===== config.mk =====
export PLATFORM = ihp-sg13g2
export DESIGN_NAME = aoi_sweep_engine_flat
export DESIGN_NICKNAME = d
export VERILOG_FILES = /design/src/rtl/aoi_sweep_if.sv /design/src/rtl/aoi_sweep_engine.sv /design/src/flat_wrapper.sv
export SDC_FILE = /design/constraint.sdc
export NUM_CORES = 1
export LEC_CHECK = 0
export ABC_AREA = 1
export BUFFER_PORTS_ARGS = -buffer_cell sg13g2_buf_2
export CORE_AREA = 22 22 85 88
export DETAILED_ROUTE_END_ITERATION = 8
export DIE_AREA = 0 0 107 110
export HOLD_SLACK_MARGIN = 0.08
export PLACE_DENSITY_LB_ADDON = 0.2
export SLEW_MARGIN = 40
export SYNTH_ARGS = -nofsm -noshare
export SYNTH_HDL_FRONTEND = slang
export SYNTH_SLANG_ARGS = --single-unit

===== constraint.sdc =====
create_clock -name clk -period 1.1 [get_ports clk]
set_input_delay 0.22 -clock clk [delete_from_list [all_inputs] [get_ports clk]]
set_output_delay 0.22 -clock clk [all_outputs]
set_load 0.02 [all_outputs]

===== src/rtl/aoi_sweep_if.sv =====
// Handshake/result bundle between an AOI sweep engine and its consumer.
// The tally signal exists only when AOI_SWEEP_TALLY_EN is defined.
interface aoi_sweep_if #(
  parameter int N_IN = 4
);
  logic              start;
  logic              hold;
  logic [N_IN-1:0]   vec_out;
  logic [N_IN/2-1:0] and_out;
  logic              aoi_out;
  logic              valid;
  logic              busy;
  logic              done;
`ifdef AOI_SWEEP_TALLY_EN
  logic [N_IN:0]     tally;
`endif

  modport master (
    output start, hold,
    input  vec_out, and_out, aoi_out, valid, busy, done
`ifdef AOI_SWEEP_TALLY_EN
    , input tally
`endif
  );

  modport slave (
    input  start, hold,
    output vec_out, and_out, aoi_out, valid, busy, done
`ifdef AOI_SWEEP_TALLY_EN
    , output tally
`endif
  );
endinterface


===== src/rtl/aoi_sweep_engine.sv =====
// Self-running exhaustive sweep of N_IN-bit vectors through a pairwise AND-OR-INVERT.
// Define AOI_SWEEP_TALLY_EN to build the count of vectors whose AOI result is 1.
module aoi_sweep_engine #(
  parameter int N_IN        = 4,
  parameter int STEP_CYCLES = 1
) (
  input  logic        clk,
  input  logic        rst,
  aoi_sweep_if.slave  bus
);

  typedef enum logic [1:0] {
    S_IDLE = 2'd0,
    S_RUN  = 2'd1,
    S_DONE = 2'd2
  } state_t;

  localparam int              CNT_W      = (STEP_CYCLES > 1) ? $clog2(STEP_CYCLES) : 1;
  localparam logic [CNT_W-1:0] DWELL_LAST = CNT_W'(STEP_CYCLES - 1);
  localparam logic [N_IN-1:0]  VEC_LAST   = '1;

  state_t            state_q, state_d;
  logic [CNT_W-1:0]  dwell_q, dwell_d;
  logic [N_IN-1:0]   vec_q, vec_d;
  logic [N_IN/2-1:0] and_q, and_d;
  logic              aoi_q, aoi_d;
  logic              valid_q, valid_d;
  logic              busy_q, busy_d;
  logic              done_q, done_d;
`ifdef AOI_SWEEP_TALLY_EN
  logic [N_IN:0]     tally_q, tally_d;
`endif

  logic              start_acc;
  logic              dwell_end;
  logic              last_vec;
  logic [N_IN-1:0]   vec_next;
  logic [N_IN/2-1:0] and_next;
  logic              aoi_next;

  assign start_acc = (state_q == S_IDLE) && bus.start;
  assign dwell_end = (state_q == S_RUN) && !bus.hold && (dwell_q == DWELL_LAST);
  assign last_vec  = (vec_q == VEC_LAST);

  // Candidate vector for the next load and its AOI terms, so results register with it.
  assign vec_next = start_acc ? '0 : vec_q + N_IN'(1);

  generate
    for (genvar gi = 0; gi < N_IN / 2; gi++) begin : g_pair
      assign and_next[gi] = vec_next[2*gi] & vec_next[2*gi+1];
    end
  endgenerate

  assign aoi_next = ~|and_next;

  always_ff @(posedge clk) begin
    if (rst) begin
      state_q <= S_IDLE;
    end else begin
      state_q <= state_d;
    end
  end

  always_comb begin
    state_d = state_q;
    unique case (state_q)
      S_IDLE:  if (bus.start) state_d = S_RUN;
      S_RUN:   if (dwell_end && last_vec) state_d = S_DONE;
      S_DONE:  state_d = S_IDLE;
      default: state_d = S_IDLE;
    endcase
  end

  always_comb begin
    dwell_d = dwell_q;
    vec_d   = vec_q;
    and_d   = and_q;
    aoi_d   = aoi_q;
    valid_d = 1'b0;
    busy_d  = busy_q;
    done_d  = 1'b0;
    unique case (state_q)
      S_IDLE: begin
        if (bus.start) begin
          dwell_d = '0;
          vec_d   = vec_next;
          valid_d = 1'b1;
          busy_d  = 1'b1;
        end
      end
      S_RUN: begin
        // A held cycle changes nothing, so a due load simply waits for hold to drop.
        if (!bus.hold) begin
          if (dwell_q == DWELL_LAST) begin
            dwell_d = '0;
            if (last_vec) begin
              busy_d = 1'b0;
              done_d = 1'b1;
            end else begin
              vec_d   = vec_next;
              valid_d = 1'b1;
            end
          end else begin
            dwell_d = dwell_q + CNT_W'(1);
          end
        end
      end
      default: ;
    endcase
    if (valid_d) begin
      and_d = and_next;
      aoi_d = aoi_next;
    end
  end

`ifdef AOI_SWEEP_TALLY_EN
  // valid_d marks exactly one load per vector, so each vector counts at most once.
  always_comb begin
    tally_d = tally_q;
    if (start_acc) begin
      tally_d    = '0;
      tally_d[0] = aoi_next;
    end else if (valid_d && aoi_next) begin
      tally_d = tally_q + (N_IN + 1)'(1);
    end
  end

  always_ff @(posedge clk) begin
    if (rst) begin
      tally_q <= '0;
    end else begin
      tally_q <= tally_d;
    end
  end

  assign bus.tally = tally_q;
`endif

  always_ff @(posedge clk) begin
    if (rst) begin
      dwell_q <= '0;
      vec_q   <= '0;
      and_q   <= '0;
      aoi_q   <= 1'b0;
      valid_q <= 1'b0;
      busy_q  <= 1'b0;
      done_q  <= 1'b0;
    end else begin
      dwell_q <= dwell_d;
      vec_q   <= vec_d;
      and_q   <= and_d;
      aoi_q   <= aoi_d;
      valid_q <= valid_d;
      busy_q  <= busy_d;
      done_q  <= done_d;
    end
  end

  assign bus.vec_out = vec_q;
  assign bus.and_out = and_q;
  assign bus.aoi_out = aoi_q;
  assign bus.valid   = valid_q;
  assign bus.busy    = busy_q;
  assign bus.done    = done_q;

endmodule


===== src/flat_wrapper.sv =====
// flat-port wrapper written by rule: the top's interface ports become plain ports
module aoi_sweep_engine_flat 
#(
  parameter int N_IN        = 4,
  parameter int STEP_CYCLES = 1
)
  (clk, rst, bus_start, bus_hold, bus_vec_out, bus_and_out, bus_aoi_out, bus_valid, bus_busy, bus_done);
  aoi_sweep_if #(.N_IN(N_IN)) bus_i ();
  input  logic clk;
  input  logic rst;
  input wire logic [$bits(bus_i.start)-1:0] bus_start;
  input wire logic [$bits(bus_i.hold)-1:0] bus_hold;
  output wire logic [$bits(bus_i.vec_out)-1:0] bus_vec_out;
  output wire logic [$bits(bus_i.and_out)-1:0] bus_and_out;
  output wire logic [$bits(bus_i.aoi_out)-1:0] bus_aoi_out;
  output wire logic [$bits(bus_i.valid)-1:0] bus_valid;
  output wire logic [$bits(bus_i.busy)-1:0] bus_busy;
  output wire logic [$bits(bus_i.done)-1:0] bus_done;
  assign bus_i.start = bus_start;
  assign bus_i.hold = bus_hold;
  assign bus_vec_out = bus_i.vec_out;
  assign bus_and_out = bus_i.and_out;
  assign bus_aoi_out = bus_i.aoi_out;
  assign bus_valid = bus_i.valid;
  assign bus_busy = bus_i.busy;
  assign bus_done = bus_i.done;
  aoi_sweep_engine #(.N_IN(N_IN), .STEP_CYCLES(STEP_CYCLES)) u_core (.clk(clk), .rst(rst), .bus(bus_i));
endmodule

# Yosys cells after proc, flatten, opt, wreduce, memory -nomap -nowiden
# Index checks and enable logic that the tools add are counted.
# classes
n_addsub	2
n_eq_ne	8
n_mux	24
bitwise	4
reduce_logical	14
# ops
operator	count
2-to-1 mux 4 bit	5
2-to-1 mux 1 bit	12
inequality test 2 bit (second input constant)	5
AND reduction 5 bit	2
one-hot mux 4 bit (2 select lines)	1
one-hot mux 1 bit (2 select lines)	3
adder 4 x 1 -> 4 bit (second input constant)	1
equality test 4 bit (second input constant)	1
logical AND 1 bit	4
2-to-1 mux 2 bit	2
one-hot mux 2 bit (2 select lines)	1
OR reduction 4 bit	1
AND reduction 3 bit	1
bitwise AND 1 bit	2
equality test 2 x 1 -> 1 bit (second input constant)	1
logical NOT 1 bit	2
logical NOT 2 bit	1
inequality test 2 x 1 -> 1 bit (second input constant)	1
NOT 1 bit	2
AND reduction 2 bit	1
nonzero test 2 bit	1
OR reduction 2 bit	1
adder 1 bit (second input constant)	1
# word_totals
register_bits	13
in_bits	4
output_inout_bits	10
wordCells	60

# Longest topological paths before layout
# logic_depth
depth_word	7
mapped_depth	9

# Worst setup path after synthesis
# No wires, ideal clock.
# synth_path
path_kind	register to register
start	register u_core.vec_q[0] (netlist: u_core.bus.vec_out[0])
end	register u_core.and_q[1] (netlist: u_core.bus.and_out[1])
arrival_ps	820
t_required_ps	981
setup_slack_ps	161
path_stages_with_launch	10
n_path_buf	0
cell_sequence	dfrbpq_1 -> nand2_1 -> nor2b_2 -> nand2_1 -> nand2_1 -> nand2_2 -> nand2_2 -> nor2_2 -> nand2_1 -> nand2_1
# synth_between
elab_chain_cells	5
# synth_lines
element	line_no	text
start, declared	aoi_sweep_engine.sv:24	logic [N_IN-1:0] vec_q, vec_d;
start signal, assigned	aoi_sweep_engine.sv:150	vec_q <= vec_d;
equality test 4 bit	aoi_sweep_engine.sv:43	assign last_vec = (vec_q == VEC_LAST);
2-to-1 mux 1 bit	aoi_sweep_engine.sv:96	if (last_vec) begin
2-to-1 mux 1 bit	aoi_sweep_engine.sv:94	if (dwell_q == DWELL_LAST) begin
2-to-1 mux 1 bit	aoi_sweep_engine.sv:93	if (!bus.hold) begin
one-hot mux 1 bit (2 select lines)	aoi_sweep_engine.sv:82	unique case (state_q)
end signal, assigned	aoi_sweep_engine.sv:151	and_q <= and_d;
end, declared	aoi_sweep_engine.sv:25	logic [N_IN/2-1:0] and_q, and_d;
# Parallel ways exist; a longest one is shown, timed or not.
# A chain may end at the register's enable or synchronous reset.

# Worst setup path in the final report
# layout_path
start	register u_core.vec_q[0] (netlist: u_core.bus.vec_out[0])
end	register u_core.vec_q[1] (netlist: u_core.bus.vec_out[1])
# layout_between
elab_chain_cells	6
# layout_lines
element	line_no	text
adder 4 x 1 -> 4 bit	aoi_sweep_engine.sv:46	assign vec_next = start_acc ? '0 : vec_q + N_IN'(1);
2-to-1 mux 4 bit	aoi_sweep_engine.sv:46	
2-to-1 mux 4 bit	aoi_sweep_engine.sv:96	
2-to-1 mux 4 bit	aoi_sweep_engine.sv:94	
2-to-1 mux 4 bit	aoi_sweep_engine.sv:93	
one-hot mux 4 bit (2 select lines)	aoi_sweep_engine.sv:82	
# Parallel ways exist; a longest one is shown, timed or not. The select of a mux whose other input is x is not followed.

==> out/metrics.csv <==
metric,value,unit
final global-route overflow total,0,
clk slew on worst S/H paths,0.07,ns
"Hold-fix buffers, CTS",0,
area share of the largest cell type after synthesis,54.7,%
width of the die,107,um
height of the chip,110,um
total iterations of the first detailed-routing run,4,
IO buf count,13,
fin nets,111,
Critical Setup Path Class,reg2reg,
Tapcells,0,
vias after detailed routing,508,
cell type with the highest aggregate area in the netlist,dfrbpq_1,
transition time at the pin with the least slew margin,0.186,ns
fraction of the core area covered by cells at the end of the flow,33.8,%
average via count per standard cell,4.84,
clock sink count,12,
Max clock buf depth,2,
die area,11800,um2
row cnt,17,
final number of hold-violating endpoints,0,
sequential-to-total area share from yosys stat,54.7,%
Post-Synthesis Cells,71,
commonest cells in the synthesized netlist,"21 x nand2_1, 12 x dfrbpq_1, 8 x nand3_1",
H-tree lvl count,1,
number of buffers created by CTS,3,
proportion of layout cells with a drive suffix above 1,23.8,%
routed wire length,1.89,mm
post-route clock skew,0.00162,ns
DP Cell Count,100,
Critical Path Source Type,register,
max-fanout violation count,0,
count of different cell masters after synthesis,17,
effective utilization at floorplan,26.6,%
wire length of the first global-routing pass,3.19,mm
number of DRC markers after the initial detailed-route iteration,29,
final setup fails,0,
biggest fanout along the worst timing path,6,
final estimated routing congestion in global placement,0.473,
via count of the first global-routing pass,540,
post-layout instance count excluding filler cells,105,
Slew Limit Fails,0,
run status,finished clean,
post-detail-place hpwl,1.52,mm
Area Overhead vs Synth,27.0,%
peak ir drop on the vdd network,3.92,mV
Power per Cell Area,642,nW/um2
data arrival time of the critical path,1.02,ns
worst max-slew margin expressed relative to the limit,92.6,%
pin count of the biggest net entering global routing,8,
Hold Path Class,in2reg,
setup TNS after final layout,0,ns
hold slack,0.218,ns
clock tree from TritonCTS,built,
maxcap violations,0,
Inserted Diodes,0,
initial antenna violation count,0,
synthesized area,1070,um2
global routing usage summed across all routing layers,2.58,%
mean area per synthesized cell,15.1,um2
routed wirelength normalized by instance count,18.0,um
Required @ worst endpoint,1.15,ns
dominant synthesized flop cell,dfrbpq_1,
most common cell in the netlist,nand2_1,
synth warn,1,
number of antenna-violating nets in the routed design,0,
root buffer cell,buf_2,
minimum clock period,0.970,ns
kind of capture point of the worst setup path,register,
leading post-synthesis cells by cell area,"dfrbpq_1 55%, nand2_1 14%, nand3_1 6.8%",
setup repair after global routing missed its margin,no,
leakage,168,nW
Fmax,1030,MHz
number of ports placed on the die boundary,14,
core footprint,4040,um2
Final period util,88.2,%
latest clock arrival within the worst-skew pair,0.17,ns
number of design rule violations left after detail routing,0,
Seq cells post-synth,12,
final-layout fill cell count,287,
-- worst paths after layout --
| path | start | endpoint | slack, ns | depth (start not counted) |
|---|---|---|---|---|
| setup / recovery | u_core.bus.vec_out[0]$_SDFFE_PP0P_ | u_core.bus.vec_out[1]$_SDFFE_PP0P_ | 0.13 | 9 |
| hold / removal | rst | u_core.bus.busy$_SDFFE_PP0P_ | 0.22 | 2 |
| hold reg to reg | u_core.bus.aoi_out$_SDFFE_PP0P_ | u_core.bus.aoi_out$_SDFFE_PP0P_ | 0.31 | 2 |
| setup reg to reg | u_core.bus.vec_out[0]$_SDFFE_PP0P_ | u_core.bus.vec_out[1]$_SDFFE_PP0P_ | 0.13 | 9 |
-- area by class of cell --
type                    instances  area, um2  area share [%]
multi-input cells              51        441            32.3
flip-flops and latches         12        588            43.1
inverters                       7       45.4            3.32
tie cells                      12       87.1            6.38
clock buffers                   3       27.2            1.99
repair buffers                 20        176            12.9
-- state kept, by name, indices dropped and copies added (netlist names) --
name and flops:
u_core.bus.valid 1, u_core.bus.done 1, u_core.bus.aoi_out 1, u_core.bus.and_out 2
u_core.bus.busy 1, u_core.state_q 2, u_core.bus.vec_out 4
-- critical path, stage by stage (launching register included) --
cell	delay, ns
dfrbpq_1	0.21
nand2_2	0.08
nor2b_2	0.09
nand2_1	0.09
nand2_2	0.06
nand2_2	0.06
nand2_2	0.05
buf_4	0.11
nand2_1	0.05
a21oi_1	0.06
-- repair_timing --
action / CTS / global route
setup buffers: 0 / 2
setup endpoints to repair: 0 / 6
resized for setup: 0 / 4
hold endpoints to repair: 0 / 0
-- routing by layer --
metal / global-route usage (%) / wire length, um / up-vias
Metal1: - / - / 296
Metal2: 6.09 / 991 / 208
Metal3: 4.39 / 872 / 4
Metal4: 0 / 29 / 0
Metal5: 0 / 0 / -
-- power by group --
| part | internal [W] | switching [W] | total [W] |
|---|---|---|---|
| sequential | 0.000615 | 0.00000790 | 0.000623 |
| combinational | 0.0000407 | 0.0000698 | 0.000111 |
| clock | 0.0000547 | 0.0000881 | 0.000143 |
| total | 0.000710 | 0.000166 | 0.000876 |
-- through the flow --
step                      power [W]  cell area (um2)  setup slack [ns]
after floorplan            0.000700             1150             0.161
after global placement     0.000741             1310            0.0365
after detailed placement   0.000741             1310            0.0480
after CTS                  0.000883             1340            0.0154
after global routing       0.000915             1360            0.0166
final                      0.000876             1360             0.130
-- logic make-up (layout without fill, tap and decap cells) --
kind of cell / count (synthesis) / in the layout / share of synthesized area (%)
other: 1 / 12 / 0.676
flip-flops: 12 / 12 / 54.7
XOR/XNOR: 1 / 1 / 1.35
AO/OA/AOI/OAI: 5 / 5 / 4.22
buffers and inverters: 7 / 30 / 4.22
AND/OR/NAND/NOR: 45 / 45 / 34.8
-- layout by cell type, fill, tap and decap left out --
| cell | Yosys | layout |
|---|---|---|
| nand2_2 | 2 | 4 |
| dfrbpq_1 | 12 | 12 |
| inv_4 | 1 | 1 |
| nor2b_1 | 1 | 1 |
| inv_1 | 5 | 5 |
| xor2_1 | 1 | 1 |
| nor2_2 | 1 | 1 |
| tiehi | 1 | 12 |
| a21oi_1 | 5 | 5 |
| nand2b_1 | 1 | 1 |
| buf_1 | 0 | 6 |
| nand2_1 | 21 | 19 |
| buf_4 | 0 | 1 |
| nor2_1 | 4 | 4 |
| inv_2 | 1 | 1 |
| nand3_1 | 8 | 8 |
| nor3_1 | 5 | 5 |
| nor2b_2 | 1 | 1 |
| nand4_1 | 1 | 1 |
| buf_2 | 0 | 16 |
No activity file was read; power rests on OpenSTA's default activity.
